$ cat src/rtl/fetch_stage_pkg.sv
// Shared constants and helpers for the RV32I instruction fetch stage.
package fetch_stage_pkg;

    localparam int          XLEN_DEFAULT     = 32;
    localparam logic [31:0] NOP_INST         = 32'h0000_0013;  // addi x0, x0, 0
    localparam logic [31:0] RESET_PC_DEFAULT = 32'h0000_0000;

    // Branch targets are forced onto a word boundary; there is no misalignment trap.
    function automatic logic [31:0] align_word(input logic [31:0] addr);
        return {addr[31:2], 2'b00};
    endfunction

endpackage

$ cat src/rtl/fetch_stage_if_id_reg.sv
// IF/ID pipeline register. Flush has priority over hold so a squashed slot is never frozen.
module if_id_reg
    import fetch_stage_pkg::*;
(
    input  logic        clk,
    input  logic        reset,
    input  logic        hold,
    input  logic        flush,
    input  logic [31:0] in_pc,
    input  logic [31:0] in_pc_plus4,
    input  logic [31:0] in_inst,
    output logic        id_valid,
    output logic [31:0] id_pc,
    output logic [31:0] id_pc_plus4,
    output logic [31:0] id_inst
);

    logic        valid_d, valid_q;
    logic [31:0] pc_d, pc_q;
    logic [31:0] pc_plus4_d, pc_plus4_q;
    logic [31:0] inst_d, inst_q;

    // Next-state selection: flush inserts a bubble, hold freezes, otherwise load.
    always_comb begin
        valid_d    = valid_q;
        pc_d       = pc_q;
        pc_plus4_d = pc_plus4_q;
        inst_d     = inst_q;
        if (flush) begin
            valid_d    = 1'b0;
            pc_d       = '0;
            pc_plus4_d = '0;
            inst_d     = NOP_INST;
        end else if (!hold) begin
            valid_d    = 1'b1;
            pc_d       = in_pc;
            pc_plus4_d = in_pc_plus4;
            inst_d     = in_inst;
        end
    end

    // Register update with synchronous reset to an empty (NOP) slot.
    always_ff @(posedge clk) begin
        if (reset) begin
            valid_q    <= 1'b0;
            pc_q       <= '0;
            pc_plus4_q <= '0;
            inst_q     <= NOP_INST;
        end else begin
            valid_q    <= valid_d;
            pc_q       <= pc_d;
            pc_plus4_q <= pc_plus4_d;
            inst_q     <= inst_d;
        end
    end

    assign id_valid    = valid_q;
    assign id_pc       = pc_q;
    assign id_pc_plus4 = pc_plus4_q;
    assign id_inst     = inst_q;

endmodule

$ cat src/rtl/fetch_stage.sv
// Instruction fetch: program counter, imem address, fetch counter and the IF/ID register.
// Priority each edge: reset, redirect (even when stalled), stall, normal advance.
module fetch_stage
    import fetch_stage_pkg::*;
#(
    parameter logic [31:0] RESET_PC = RESET_PC_DEFAULT,
    parameter int          XLEN     = XLEN_DEFAULT       // only 32 is supported
) (
    input  logic            clk,
    input  logic            reset,
    input  logic            stall,
    input  logic            redirect_valid,
    input  logic [XLEN-1:0] redirect_pc,
    output logic [XLEN-1:0] imem_addr,
    input  logic [XLEN-1:0] imem_rdata,
    output logic            id_valid,
    output logic [XLEN-1:0] id_pc,
    output logic [XLEN-1:0] id_pc_plus4,
    output logic [XLEN-1:0] id_inst,
    output logic [31:0]     fetch_count
);

    logic [31:0] pc_d, pc_q;
    logic [31:0] fetch_count_d, fetch_count_q;
    logic [31:0] pc_plus4;

    // Wraps modulo 2^32: FFFF_FFFC advances to 0.
    assign pc_plus4 = pc_q + 32'd4;

    // Next PC and fetch counter; a redirect drops the slot, so the counter holds.
    always_comb begin
        pc_d          = pc_q;
        fetch_count_d = fetch_count_q;
        if (redirect_valid) begin
            pc_d = align_word(redirect_pc);
        end else if (!stall) begin
            pc_d          = pc_plus4;
            fetch_count_d = fetch_count_q + 32'd1;
        end
    end

    // PC and counter registers with synchronous reset.
    always_ff @(posedge clk) begin
        if (reset) begin
            pc_q          <= RESET_PC;
            fetch_count_q <= '0;
        end else begin
            pc_q          <= pc_d;
            fetch_count_q <= fetch_count_d;
        end
    end

    if_id_reg u_if_id_reg (
        .clk         (clk),
        .reset       (reset),
        .hold        (stall),
        .flush       (redirect_valid),
        .in_pc       (pc_q),
        .in_pc_plus4 (pc_plus4),
        .in_inst     (imem_rdata),
        .id_valid    (id_valid),
        .id_pc       (id_pc),
        .id_pc_plus4 (id_pc_plus4),
        .id_inst     (id_inst)
    );

    assign imem_addr   = pc_q;
    assign fetch_count = fetch_count_q;

endmodule

$ cat config.mk
export PLATFORM = asap7
export DESIGN_NAME = fetch_stage
export DESIGN_NICKNAME = d
export VERILOG_FILES = /design/src/rtl/fetch_stage_pkg.sv /design/src/rtl/fetch_stage_if_id_reg.sv /design/src/rtl/fetch_stage.sv
export SDC_FILE = /design/constraint.sdc
export NUM_CORES = 1
export LEC_CHECK = 0
export ABC_AREA = 1
export ABC_CLOCK_PERIOD_IN_PS = 400
export CORE_ASPECT_RATIO = 0.5
export CORE_MARGIN = 1
export CORE_UTILIZATION = 45
export CORNER = WC
export DETAILED_ROUTE_END_ITERATION = 8
export DONT_BUFFER_PORTS = 1
export GPL_ROUTABILITY_DRIVEN = 0
export PLACE_DENSITY_LB_ADDON = 0.12
export SYNTH_ARGS = -nofsm -noshare
export SYNTH_HDL_FRONTEND = slang
export SYNTH_SLANG_ARGS = --single-unit
$ cat constraint.sdc
# times in ps, capacitances in fF
create_clock -name clk -period 400 [get_ports clk]
set_input_delay 60 -clock clk [delete_from_list [all_inputs] [get_ports clk]]
set_output_delay 60 -clock clk [all_outputs]
set_load 2 [all_outputs]
$ cat asap7_excerpts/config.mk
# Excerpt of asap7/config.mk
# The design's config.mk overrides what is set with ?=.
export DONT_USE_CELLS          = *x1p*_ASAP7* *xp*_ASAP7*
export DONT_USE_CELLS          += SDF* ICG*
export IO_PLACER_H             ?= M4
export IO_PLACER_V             ?= M5
export PLACE_DENSITY ?= 0.60
export MIN_ROUTING_LAYER       ?= M2
export MIN_CLK_ROUTING_LAYER   ?= M4
export MAX_ROUTING_LAYER       ?= M7
$ cat asap7_excerpts/tech.lef
# Excerpt of asap7/lef/asap7_tech_1x_201209.lef
LAYER M1
  TYPE ROUTING ;
  DIRECTION VERTICAL ;
  PITCH 0.036 ;
  WIDTH 0.018 ;
END M1
LAYER M2
  TYPE ROUTING ;
  DIRECTION HORIZONTAL ;
  WIDTH 0.018 ;
  PITCH 0.045 0.036 ;
END M2
LAYER M3
  TYPE ROUTING ;
  DIRECTION VERTICAL ;
  PITCH 0.036 ;
  WIDTH 0.018 ;
END M3
LAYER M4
  TYPE ROUTING ;
  DIRECTION HORIZONTAL ;
  PITCH 0.048 ;
  WIDTH 0.024 ;
END M4
LAYER M5
  TYPE ROUTING ;
  DIRECTION VERTICAL ;
  PITCH 0.048 ;
  WIDTH 0.024 ;
END M5
LAYER M6
  TYPE ROUTING ;
  DIRECTION HORIZONTAL ;
  PITCH 0.064 ;
  WIDTH 0.032 ;
END M6
LAYER M7
  TYPE ROUTING ;
  DIRECTION VERTICAL ;
  PITCH 0.064 ;
  WIDTH 0.032 ;
  TYPE ROUTING ;
  DIRECTION VERTICAL ;
END M7
# Excerpt of asap7/lef/asap7sc7p5t_28_R_1x_220121a.lef
SITE asap7sc7p5t
  CLASS CORE ;
  SIZE 0.054 BY 0.270 ;
END asap7sc7p5t
$ cat asap7_excerpts/setRC.tcl
# Excerpt of asap7/setRC.tcl
# Resistance in kohm and capacitance in fF, per um of wire. Final timing uses extracted values instead.
set_layer_rc -layer M2 -resistance 4.62311E-02 -capacitance 1.84542E-01
set_layer_rc -layer M3 -resistance 3.63251E-02 -capacitance 1.53955E-01
set_layer_rc -layer M4 -resistance 2.03083E-02 -capacitance 1.89434E-01
set_layer_rc -layer M5 -resistance 1.93005E-02 -capacitance 1.71593E-01
set_layer_rc -layer M6 -resistance 1.18619E-02 -capacitance 1.76146E-01
set_layer_rc -layer M7 -resistance 1.25311E-02 -capacitance 1.47030E-01
set_wire_rc -signal -resistance 3.23151E-02 -capacitance 1.73323E-01
set_wire_rc -clock -resistance 5.13971E-02 -capacitance 1.44549E-01
$ cat asap7_excerpts/cells.lib
/* Excerpt of the cell library that the flow read, with its values unchanged. It holds, for a
   selection of cell families, the type with the most instances after synthesis of the first run.
   Some cells of the worst setup path after synthesis of the first run are included. Some of that
   path's arcs have their delay table, with only the index points near the path's slews and loads.
   All files have the units and conditions of the first. Everything else is left out. */
/* asap7/lib/NLDM/asap7sc7p5t_AO_RVT_SS_nldm_211120.lib.gz */
library (asap7sc7p5t_AO_RVT_SS_nldm_211120) {
  delay_model : table_lookup;
  capacitive_load_unit (1,ff);
  leakage_power_unit : "1pW";
  time_unit : "1ps";
  voltage_unit : "1V";
  input_threshold_pct_fall : 50;
  input_threshold_pct_rise : 50;
  nom_temperature : 100;
  nom_voltage : 0.63;
  output_threshold_pct_fall : 50;
  output_threshold_pct_rise : 50;
  slew_lower_threshold_pct_fall : 10;
  slew_lower_threshold_pct_rise : 10;
  slew_upper_threshold_pct_fall : 90;
  slew_upper_threshold_pct_rise : 90;
  operating_conditions (PVT_0P63V_100C) {
    process : 1;
    temperature : 100;
    voltage : 0.63;
  }
  lu_table_template (delay_template_7x7_x1) {
    variable_1 : input_net_transition;
    variable_2 : total_output_net_capacitance;
  }
  cell (AOI21x1_ASAP7_75t_R) {
    area : 0.11664;
    pin (Y) {
      direction : output;
      function : "(!A1 * !B) + (!A2 * !B)";
      max_capacitance : 23.04;
      timing () {
        related_pin : "A2";
        timing_sense : negative_unate;
        timing_type : combinational;
        cell_rise (delay_template_7x7_x1) {
          index_1 ("20, 40, 80");
          index_2 ("0.36, 0.72");
          values ( \
            "16.424, 18.8221", \
            "19.9613, 22.8421", \
            "24.6821, 28.2825" \
          );
        }
      }
    }
    pin (A1) {
      direction : input;
      capacitance : 1.02945;
      rise_capacitance : 1.02081;
      fall_capacitance : 1.02945;
    }
    pin (A2) {
      direction : input;
      capacitance : 0.885352;
      rise_capacitance : 0.885352;
      fall_capacitance : 0.883103;
    }
    pin (B) {
      direction : input;
      capacitance : 1.06635;
      rise_capacitance : 1.06635;
      fall_capacitance : 1.06424;
    }
  }
}
/* asap7/lib/NLDM/asap7sc7p5t_INVBUF_RVT_SS_nldm_220122.lib.gz */
library (asap7sc7p5t_INVBUF_RVT_SS_nldm_211120) {
  cell (INVx1_ASAP7_75t_R) {
    area : 0.04374;
    leakage_power () {
      value : 707.158;
    }
    pin (Y) {
      direction : output;
      function : "!A";
      max_capacitance : 46.08;
    }
    pin (A) {
      direction : input;
      capacitance : 0.578766;
      rise_capacitance : 0.578766;
      fall_capacitance : 0.578112;
    }
  }
}
/* asap7/lib/NLDM/asap7sc7p5t_OA_RVT_SS_nldm_211120.lib.gz */
library (asap7sc7p5t_OA_RVT_SS_nldm_211120) {
  cell (OA21x2_ASAP7_75t_R) {
    area : 0.10206;
    leakage_power () {
      value : 2495.68;
    }
    pin (Y) {
      direction : output;
      function : "(A1 * B) + (A2 * B)";
      max_capacitance : 92.16;
    }
    pin (A1) {
      direction : input;
      capacitance : 0.513005;
      rise_capacitance : 0.508331;
      fall_capacitance : 0.513005;
    }
    pin (A2) {
      direction : input;
      capacitance : 0.542924;
      rise_capacitance : 0.542924;
      fall_capacitance : 0.542145;
    }
    pin (B) {
      direction : input;
      capacitance : 0.531608;
      rise_capacitance : 0.531608;
      fall_capacitance : 0.525547;
    }
  }
}
/* asap7/lib/NLDM/asap7sc7p5t_SEQ_RVT_SS_nldm_220123.lib */
library (asap7sc7p5t_SEQ_RVT_SS_nldm_220123) {
  lu_table_template (delay_template_7x7) {
    variable_1 : input_net_transition;
    variable_2 : total_output_net_capacitance;
  }
  cell (DFFHQNx1_ASAP7_75t_R) {
    area : 0.2916;
    leakage_power () {
      value : 3148.24;
    }
    pin (QN) {
      direction : output;
      function : "IQN";
      max_capacitance : 46.08;
      timing () {
        related_pin : "CLK";
        timing_sense : non_unate;
        timing_type : rising_edge;
        cell_rise (delay_template_7x7) {
          index_1 ("5, 10, 20");
          index_2 ("1.44, 2.88, 5.76");
          values ( \
            "76.5347, 89.0468, 110.158", \
            "78.3365, 90.8545, 111.962", \
            "82.0118, 94.5251, 115.641" \
          );
        }
      }
    }
    pin (CLK) {
      direction : input;
      capacitance : 0.446638;
      rise_capacitance : 0.446567;
      fall_capacitance : 0.446638;
    }
    pin (D) {
      direction : input;
      capacitance : 0.524726;
      rise_capacitance : 0.524726;
      fall_capacitance : 0.518657;
    }
    ff (IQN,IQNN) {
      clocked_on : "CLK";
      next_state : "!D";
    }
  }
}
/* asap7/lib/NLDM/asap7sc7p5t_SIMPLE_RVT_SS_nldm_211120.lib.gz */
library (asap7sc7p5t_SIMPLE_RVT_SS_nldm_211120) {
  lu_table_template (delay_template_7x7_x1) {
    variable_1 : input_net_transition;
    variable_2 : total_output_net_capacitance;
  }
  cell (NAND2x1_ASAP7_75t_R) {
    area : 0.08748;
    leakage_power () {
      value : 1019.9;
    }
    pin (Y) {
      direction : output;
      function : "(!A) + (!B)";
      max_capacitance : 46.08;
    }
    pin (A) {
      direction : input;
      capacitance : 0.924899;
      rise_capacitance : 0.924899;
      fall_capacitance : 0.89242;
    }
    pin (B) {
      direction : input;
      capacitance : 0.924444;
      rise_capacitance : 0.924352;
      fall_capacitance : 0.924444;
    }
  }
  cell (NAND3x1_ASAP7_75t_R) {
    area : 0.16038;
    pin (Y) {
      direction : output;
      function : "(!A) + (!B) + (!C)";
      max_capacitance : 46.08;
      timing () {
        related_pin : "B";
        timing_sense : negative_unate;
        timing_type : combinational;
        cell_fall (delay_template_7x7_x1) {
          index_1 ("40, 80");
          index_2 ("0.72, 1.44, 2.88");
          values ( \
            "19.5837, 23.5777, 30.6529", \
            "24.2397, 29.51, 38.3222" \
          );
        }
      }
    }
    pin (A) {
      direction : input;
      capacitance : 1.2053;
      rise_capacitance : 1.2042;
      fall_capacitance : 1.2053;
    }
    pin (B) {
      direction : input;
      capacitance : 1.17111;
      rise_capacitance : 1.17111;
      fall_capacitance : 1.12726;
    }
    pin (C) {
      direction : input;
      capacitance : 1.11928;
      rise_capacitance : 1.11928;
      fall_capacitance : 1.06684;
    }
  }
  cell (NOR2x1_ASAP7_75t_R) {
    area : 0.08748;
    pin (Y) {
      direction : output;
      function : "(!A * !B)";
      max_capacitance : 46.08;
      timing () {
        related_pin : "B";
        timing_sense : negative_unate;
        timing_type : combinational;
        cell_fall (delay_template_7x7_x1) {
          index_1 ("20, 40");
          index_2 ("2.88, 5.76, 11.52");
          values ( \
            "26.4083, 40.5106, 68.3756", \
            "33.9297, 48.0459, 75.9674" \
          );
        }
      }
    }
    pin (A) {
      direction : input;
      capacitance : 0.940205;
      rise_capacitance : 0.913092;
      fall_capacitance : 0.940205;
    }
    pin (B) {
      direction : input;
      capacitance : 0.955654;
      rise_capacitance : 0.955654;
      fall_capacitance : 0.953931;
    }
  }
}
==> Word-level counts from Yosys, hierarchy flattened <==
Cells that the tools add are included.
{ "classes": {"add_sub_neg": 2, "n_eq_ne": 1, "mux": 2, "bitwise_logic": 2, "reduce_logical": 2} }
{ "ops": {"columns": ["op", "count"], "rows": [
  ["32-bit two-way mux", 2],
  ["32-bit by 1-bit adder with 32-bit output (second input constant)", 1],
  ["32-bit by 3-bit adder with 32-bit output (second input constant)", 1],
  ["2-bit by 1-bit != test with 1-bit output (second input constant)", 1],
  ["1-bit NOT", 2],
  ["2-bit AND reduction", 1],
  ["2-bit OR reduction", 1]
]} }
{ "word_totals": {"ff_bits": 161, "inputBits": 68, "output_inout_bits": 161, "wordCells": 16} }

==> Logic depth before layout (Yosys ltp) <==
Gate-level depths: netlist of the first run.
{ "depth": {"depth_word": 3, "mapped_depth": 9, "ltp_nobuf": 8} }

==> Hierarchy <==
From an unflattened synthesis of the first run, not the netlist that was laid out.
{ "hier_totals": {"hier_cells": 1087, "hier_area_um2": 132.080} }
{ "modules_own_cells": {"columns": ["module", "instances", "cells_per_inst", "area_each_um2", "seq_area_each_um2"], "rows": [
  ["fetch_stage", 1, 570, 66.456, 18.079],
  ["if_id_reg", 1, 517, 65.625, 28.285]
]} }

==> Least setup slack after synthesis of the first run <==
No wires, ideal clock.
{ "synth_path": {"path_type": "register to register", "from": "reg pc_q[2], in the netlist imem_addr[2]", "to": "reg pc_q[21], in the netlist imem_addr[21]", "setup_ps": 29.9, "t_arrival_ps": 358.4, "path_slack_ps": 11.7, "path_stages_with_launch": 9, "period_less_slack_ps": 388.3, "cell_sequence": "DFFHQNx1 > NOR2x2 > NAND2x1 > NOR2x1 > NAND2x2 > INVx2 > NAND2x1 > NAND3x1 > AOI21x1"} }
{ "synth_via": {"elab_chain_cells": 3} }
{ "synth_lines": {"columns": ["item", "line", "text"], "rows": [
  ["from (decl)", "fetch_stage.sv:23", "logic [31:0] pc_d, pc_q;"],
  ["from (signal assigned)", "fetch_stage.sv:48", "pc_q <= pc_d;"],
  ["32-bit by 3-bit adder with 32-bit output", "fetch_stage.sv:28", "assign pc_plus4 = pc_q + 32'd4;"],
  ["32-bit two-way mux", "fetch_stage.sv:36", "end else if (!stall) begin"],
  ["32-bit two-way mux", "fetch_stage.sv:34", "if (redirect_valid) begin"]
]} }
Every way passes these cells. The select of a mux whose other input is x is not followed.
A chain may end at the register's enable or synchronous reset.

==> Worst setup path after layout of the first run <==
{ "layout_path": {"from": "reg pc_q[12], in the netlist imem_addr[12]", "to": "reg pc_q[15], in the netlist imem_addr[15]"} }
The elaborated chain is that of the path after synthesis.

==> The excerpt's cells in the synthesized netlist of the first run <==
{ "synth_cells_by_type": {"columns": ["cell_type", "count", "area_um2"], "rows": [
  ["INVx1", 172, 7.523],
  ["DFFHQNx1", 155, 45.198],
  ["OA21x2", 145, 14.799],
  ["NAND2x1", 88, 7.698],
  ["NOR2x1", 87, 7.611],
  ["AOI21x1", 55, 6.415],
  ["NAND3x1", 21, 3.368],
  ["types not in the excerpt (27)", 247, 25.880],
  ["total", 970, 118.492]
]} }

==> Slew, load and delay along the worst setup path after synthesis of the first run <==
No wires, ideal clock.
{ "synth_path_start": {"path_type": "register to register", "launch_clock_arrival_ps": 0.0} }
{ "synth_arcs": {"columns": ["cell_type", "arc", "edge_in_out", "in_slew_ps", "fanout", "load_cap_fF", "cell_delay_ps"], "rows": [
  ["DFFHQNx1", "CLK -> QN", "rise -> rise", 0.0, 5, 4.43, 98.6],
  ["NOR2x2", "A -> Y", "rise -> fall", 79.4, 5, 4.63, 44.8],
  ["NAND2x1", "A -> Y", "fall -> rise", 45.8, 1, 0.96, 30.3],
  ["NOR2x1", "B -> Y", "rise -> fall", 32.1, 3, 3.50, 34.0],
  ["NAND2x2", "A -> Y", "fall -> rise", 44.4, 10, 8.23, 51.6],
  ["INVx2", "A -> Y", "rise -> fall", 72.6, 3, 2.77, 29.1],
  ["NAND2x1", "B -> Y", "fall -> rise", 30.8, 2, 2.10, 30.5],
  ["NAND3x1", "B -> Y", "rise -> fall", 45.6, 1, 0.88, 21.2],
  ["AOI21x1", "A2 -> Y", "fall -> rise", 23.7, 1, 0.52, 18.2]
]} }
{ "synth_path_end": {"t_arrival_ps": 358.4, "t_required_ps": 370.1, "path_slack_ps": 11.7} }

==> impl_metrics.yaml, run 1 <==
critical_path:
  critPathTopFamily: "simple AND/OR/NAND/NOR gates"
  reg2regPathDepth: 7
  crit_type: "reg -> reg"
  timing.critical_path.fanout_max: 4
  crit_slowest_cell: "DFFHQNx1"
  max_stage_delay_ps: 101
  crit_top_cell: "NAND2x1"
  start_kind: "register"
  rrSetupSlack_ps: 13
  r2r_end: "imem_addr[15]"
  cp.arrival_ps: 472
  end_kind: "register"
  crit_chain: "NOR2x1 > NAND2x1 > NOR2x1 > NAND2x1 > XOR2x2 > NAND2x1 > AOI21x1"
  worstPathRequired_ps: 485
  cp.buffers_inverters: 0
  rr_startpoint: "imem_addr[12]"
drt:
  route.detailed.drc: 0
  wl_per_cell_um: 2.27
  via_per_inst: 7.05
  drt_pass1_iterations: 2
  drt-initial-drc-count: 92
  vias: 8608
  ant_nets: 0
  wl_um: 2780
clock_network:
  cts-root-buf: "BUFx8"
  cts.sinks: 155
  ctsHtreeMaxLevel: 4
  cts_buffers: 17
  cts_buffer_depth: 2
  path_clk_slew_ps: 19
  clk_latency_ps: 116
  cts_tree: "built"
global_routing:
  grt_max_degree: 59
  grt_pass1_vias: 8266
  grt-ovfl-total: 0
  grt_use_total_pct: 10.1
  grt_pass1_wl_um: 4210
floorplan:
  dieWidth_um: 24.9
  ioPinCount: 229
  core_um2: 260
  num_rows: 42
  fp.dieArea_um2: 336
  initial_core_util_pct: 45.6
  die_y_um: 13.5
synth:
  ys_seq_elements: 155
  ys_types: 34
  ys_async_sr_fraction_pct: 0
  yosys_warnings: 1
  synth_comb_area_leader: "compound AO/OA/AOI/OAI gates"
  netlist_area_um2: 118
  synth.top_cells.by_count: "172 x INVx1, 155 x DFFHQNx1, 145 x OA21x2"
  yosys.area.top_type: "DFFHQNx1"
  avgSynthCellArea_um2: 0.122
  ys.flop_type: "DFFHQNx1"
  yosys.area_share.simple_pct: 23.1
  synth-compound-area-share_pct: 27.2
  synth-adder-area-share_pct: 0
  synth_xor_area_share_pct: 1.35
  synthCells: 970
  ys_seq_area_share_pct: 38.1
  synth_top_area_share_pct: 38.1
  synth.most_common_cell: "INVx1"
  yosys-top-cells-area: "DFFHQNx1 38%, OA21x2 12%, NAND2x1 6.5%, NOR2x1 6.4%, INVx1 6.3%"
hold_path:
  min_to: "imem_addr[22]"
  hold-path-cell-count: 4
  min_path_type: "in -> reg"
  min_from: "redirect_pc[22]"
final_layout:
  synthToLayoutAreaGrowth_pct: 17.5
  layout.nets: 1193
  fill_cells: 1447
  drive_gt1_share_pct: 38.6
  stdcell_count: 1221
  design_area_um2: 139
  n_antenna_cell: 0
sta:
  slew_viol_final: 0
  final.setup_skew_ps: 10.9
  finalCritPeriodShare_pct: 96.8
  grt_setup_unrepaired: "yes"
  fin_crit_ps: 387
  setup_viol: 0
  fmax_ghz: 2.58
  tightest_slew_ps: 244
  relSlewSlack_pct: 23.8
  hold_violations: 0
power:
  power_density_mw_per_mm2: 6960
  ir_worst_vdd_mv: 4.27
  p_leak_nw: 1720
placement:
  dp_cells: 1046
  placed_cell_area_um2: 120
  port_buffers: 0
  hpwl_um: 1960
job:
  max-cap-violations: 0
status:
  status: "finished clean"
sequential cells by signal, indices dropped and copies added (netlist names):
name                     cells
fetch_count                 32
imem_addr                   30
u_if_id_reg.id_inst         32
u_if_id_reg.id_pc           30
u_if_id_reg.id_pc_plus4     30
u_if_id_reg.id_valid         1
layout by cell type, fill, tap and decap left out, types with 16 or more instances in the layout:
master and instances:
BUFx2 173, AND3x1 19, NOR2x1 86, NAND2x1 85
INVx1 170, OAI21x1 19, NAND3x1 21, AND2x2 32
AOI22x1 21, AOI21x1 55, AO21x1 39, BUFx16f 16
DFFHQNx1 155, OA21x2 145
worst reg2reg max path, stage by stage, from the launching register on:
cell	delay [ps]
DFFHQNx1	101
NOR2x1	49
NAND2x1	38
NOR2x1	36
NAND2x1	48
XOR2x2	49
NAND2x1	16
AOI21x1	22
cell families after synthesis:
kind of cell / after synthesis
simple gates: 277
other cells: 1
buf+inv: 232
flops: 155
compound gates: 295
xor+xnor: 10
through the flow:
stage,setup TNS (ps),util (%),power [mW],hold slack (ps),setup WS [ps]
floorplan,0,-,0.478,70.3,11.7
global placement,0,46.4,0.479,65.1,13.7
detailed placement,0,46.4,0.480,62.6,7.33
CTS,0,52.5,0.971,0.0186,2.65
global route,-17.4,53.6,0.993,0.580,-5.35
finish,0,53.6,0.969,2.66,12.8
layout make-up:
| cell class | count | area [µm²] | area share [%] |
|---|---|---|---|
| Tie cell | 6 | 0.262 | 0.189 |
| Inverter | 176 | 7.81 | 5.61 |
| Timing Repair Buffer | 187 | 14.2 | 10.2 |
| Clock buffer | 26 | 7.35 | 5.28 |
| Sequential cell | 155 | 45.2 | 32.5 |
| Multi-Input combinational cell | 582 | 61.5 | 44.2 |
| Tap cell | 84 | 2.45 | 1.76 |
| Clock inverter | 5 | 0.437 | 0.314 |
where the power goes:
part | switching, mW | leakage, nW | total, mW | internal [mW]
logic | 0.0606 | 1140 | 0.109 | 0.0475
clock network | 0.162 | 166 | 0.473 | 0.311
registers | 0.00824 | 411 | 0.387 | 0.378
total | 0.231 | 1720 | 0.969 | 0.737
timing repair:
item | 4_1_cts | 5_1_grt
hold buffers | 108 | 18
setup endpoints to repair | 0 | 23
setup buffers | 0 | 18
hold endpoints to repair | 131 | 18
how the worst max path moves through the flow:
| stage | slack (ps) | cells past startpoint | end | start |
|---|---|---|---|---|
| 3_5_place_dp | 7 | 8 | imem_addr[23] | imem_addr[5] |
| 4_1_cts | 3 | 8 | imem_addr[21] | imem_addr[5] |
| 6_report | 13 | 7 | imem_addr[15] | imem_addr[12] |
| 3_3_place_gp | 14 | 8 | u_if_id_reg.id_pc_plus4[24] | imem_addr[9] |
| 2_1_floorplan | 12 | 8 | imem_addr[21] | imem_addr[2] |
| 5_1_grt | -5 | 8 | imem_addr[21] | imem_addr[5] |
metal layers:
layer  GRT usage, %  up-vias  wire length [µm]
M7                0        -                 0
M3             20.0      446              1270
M4             3.95      191               227
M1                -     3376                 -
M5             3.68        0               175
M2             21.6     4595              1100
M6                0        0                 0
Power figures use the tool's default switching activity.
==> run 2: changes to the inputs <==
Settings changed: BUFFER_PORTS_ARGS set to -buffer_cell BUFx3_ASAP7_75t_R, DONT_BUFFER_PORTS 1 to not set.
==> impl_metrics.yaml, run 2 (synthesis gave the netlist of run 1 again) <==
status:
  status: "finished clean"
drt:
  wl_um: 2700
  drt-initial-drc-count: 110
  wl_m3_um: 1260
  route.detailed.drc: 0
  vias: 9036
  wl_per_cell_um: 1.98
  wl_m2_um: 1100
  drt_pass1_iterations: 3
  routed-wl-m4_um: 203
  ant_nets: 0
  via_per_inst: 6.64
floorplan:
  ioPinCount: 229
  fp.dieArea_um2: 336
  core_um2: 260
  dieWidth_um: 24.9
  num_rows: 42
  die_y_um: 13.5
  initial_core_util_pct: 45.6
clock_network:
  cts_buffer_depth: 2
  ctsHtreeMaxLevel: 4
  cts_tree: "built"
  path_clk_slew_ps: 19
  cts_buffers: 17
  clk_latency_ps: 116
  cts.sinks: 155
  cts-root-buf: "BUFx8"
final_layout:
  final_core_util_pct: 58.6
  design_area_um2: 152
  synthToLayoutAreaGrowth_pct: 28.4
  drive_gt1_share_pct: 45.1
  layout.nets: 1334
  final_common_cell: "BUFx3"
  most-common-layout-cells: "222 x BUFx3, 169 x INVx1, 155 x DFFHQNx1"
  multiInputGateArea_um2: 61.2
  ff_latch_area_um2: 45.2
  fill_cells: 1423
  n_antenna_cell: 0
critical_path:
  crit_slowest_cell: "DFFHQNx1"
  cp.arrival_ps: 484
  crit_type: "reg -> reg"
  timing.critical_path.fanout_max: 7
  max_stage_delay_ps: 100
  worstPathRequired_ps: 497
  cp.buffers_inverters: 1
  crit_chain: "NOR2x1 > NAND2x1 > NOR2x2 > NAND2x2 > BUFx2 > OAI21x1 > NAND3x1 > AOI21x1"
  end_kind: "register"
  critPathTopFamily: "simple AND/OR/NAND/NOR gates"
  start_kind: "register"
placement:
  port_buffers: 220
  placed_cell_area_um2: 141
  hpwl_um: 2080
  post-place-ws_ps: 7.95
sta:
  grt_setup_unrepaired: "yes"
  final.setup_skew_ps: 10.2
  setup_viol: 0
  tightest_slew_ps: 258
  relSlewSlack_pct: 19.4
  setup_slack_ps: 12.3
  fin_crit_ps: 388
  fmax_ghz: 2.58
  slew_viol_final: 0
  finalCritPeriodShare_pct: 96.9
  hold_violations: 0
global_routing:
  use_m3_pct: 19.3
  m4_usage_pct: 3.75
  grt_max_degree: 62
  grt_pass1_wl_um: 4220
  grt_busiest_layer: "M2"
  grt_pass1_vias: 8662
  use_m2_pct: 22.1
  grt-ovfl-total: 0
  grt_use_total_pct: 9.88
job:
  max-cap-violations: 0
power:
  power_density_mw_per_mm2: 6390
  fin_total_pwr_uw: 972
  p_leak_nw: 2150
  ir_worst_vdd_mv: 4.15
hold_path:
  min_path_type: "in -> reg"
==> run 2: metal layers <==
metal / part of all wire (%) / vias to the layer above
M1: - / 3657
M2: 41 / 4756
M3: 47 / 438
M4: 7.5 / 185
M5: 5.1 / 0
M6: 0 / 0
M7: 0 / -
==> run 2: final timing paths <==
| path | slack, ps | end | startpoint | cells after the start |
|---|---|---|---|---|
| worst max-delay path | 12 | imem_addr[21] | imem_addr[6] | 8 |
| worst min-delay path | 3 | imem_addr[14] | redirect_pc[14] | 4 |
| worst max register to register | 12 | imem_addr[21] | imem_addr[6] | 8 |
| worst min register to register | 86 | fetch_count[28] | fetch_count[28] | 1 |
==> run 2: worst reg2reg max path, stage by stage (launching register included) <==
cell and delay [ps]:
DFFHQNx1 100, NOR2x1 37, NAND2x1 37, NOR2x2 44, NAND2x2 45, BUFx2 40, OAI21x1 21, NAND3x1 29
AOI21x1 19
==> run 2: layout make-up <==
type | instances | area share [%]
repair buffers | 328 | 18.2
flip-flops and latches | 155 | 29.7
clock inverters | 2 | 0.115
inverters | 176 | 5.15
well taps | 84 | 1.61
clock buffers | 28 | 4.81
tie cells | 6 | 0.173
multi-input cells | 582 | 40.3
==> run 2: stage by stage <==
step,setup TNS [ps],hold WS [ps],instances
floorplan,0,70.3,975
finish,0,3.08,1361
global route,-13.4,-1.16,1361
CTS,0,0.00820,1342
detailed placement,0,85.4,1277
global placement,0,85.5,1277
==> run 2: power breakdown <==
part | internal, mW | leakage (nW) | switching, mW
clock network | 0.304 | 159 | 0.153
logic | 0.0629 | 1580 | 0.0635
registers | 0.378 | 411 | 0.00825
==> run 2: timing repair <==
item                       in CTS  in global routing
hold buffers                   35                  7
gates resized for setup         0                  1
setup endpoints to repair       0                 11
hold endpoints to repair       37                  7
setup buffers                   0                 12
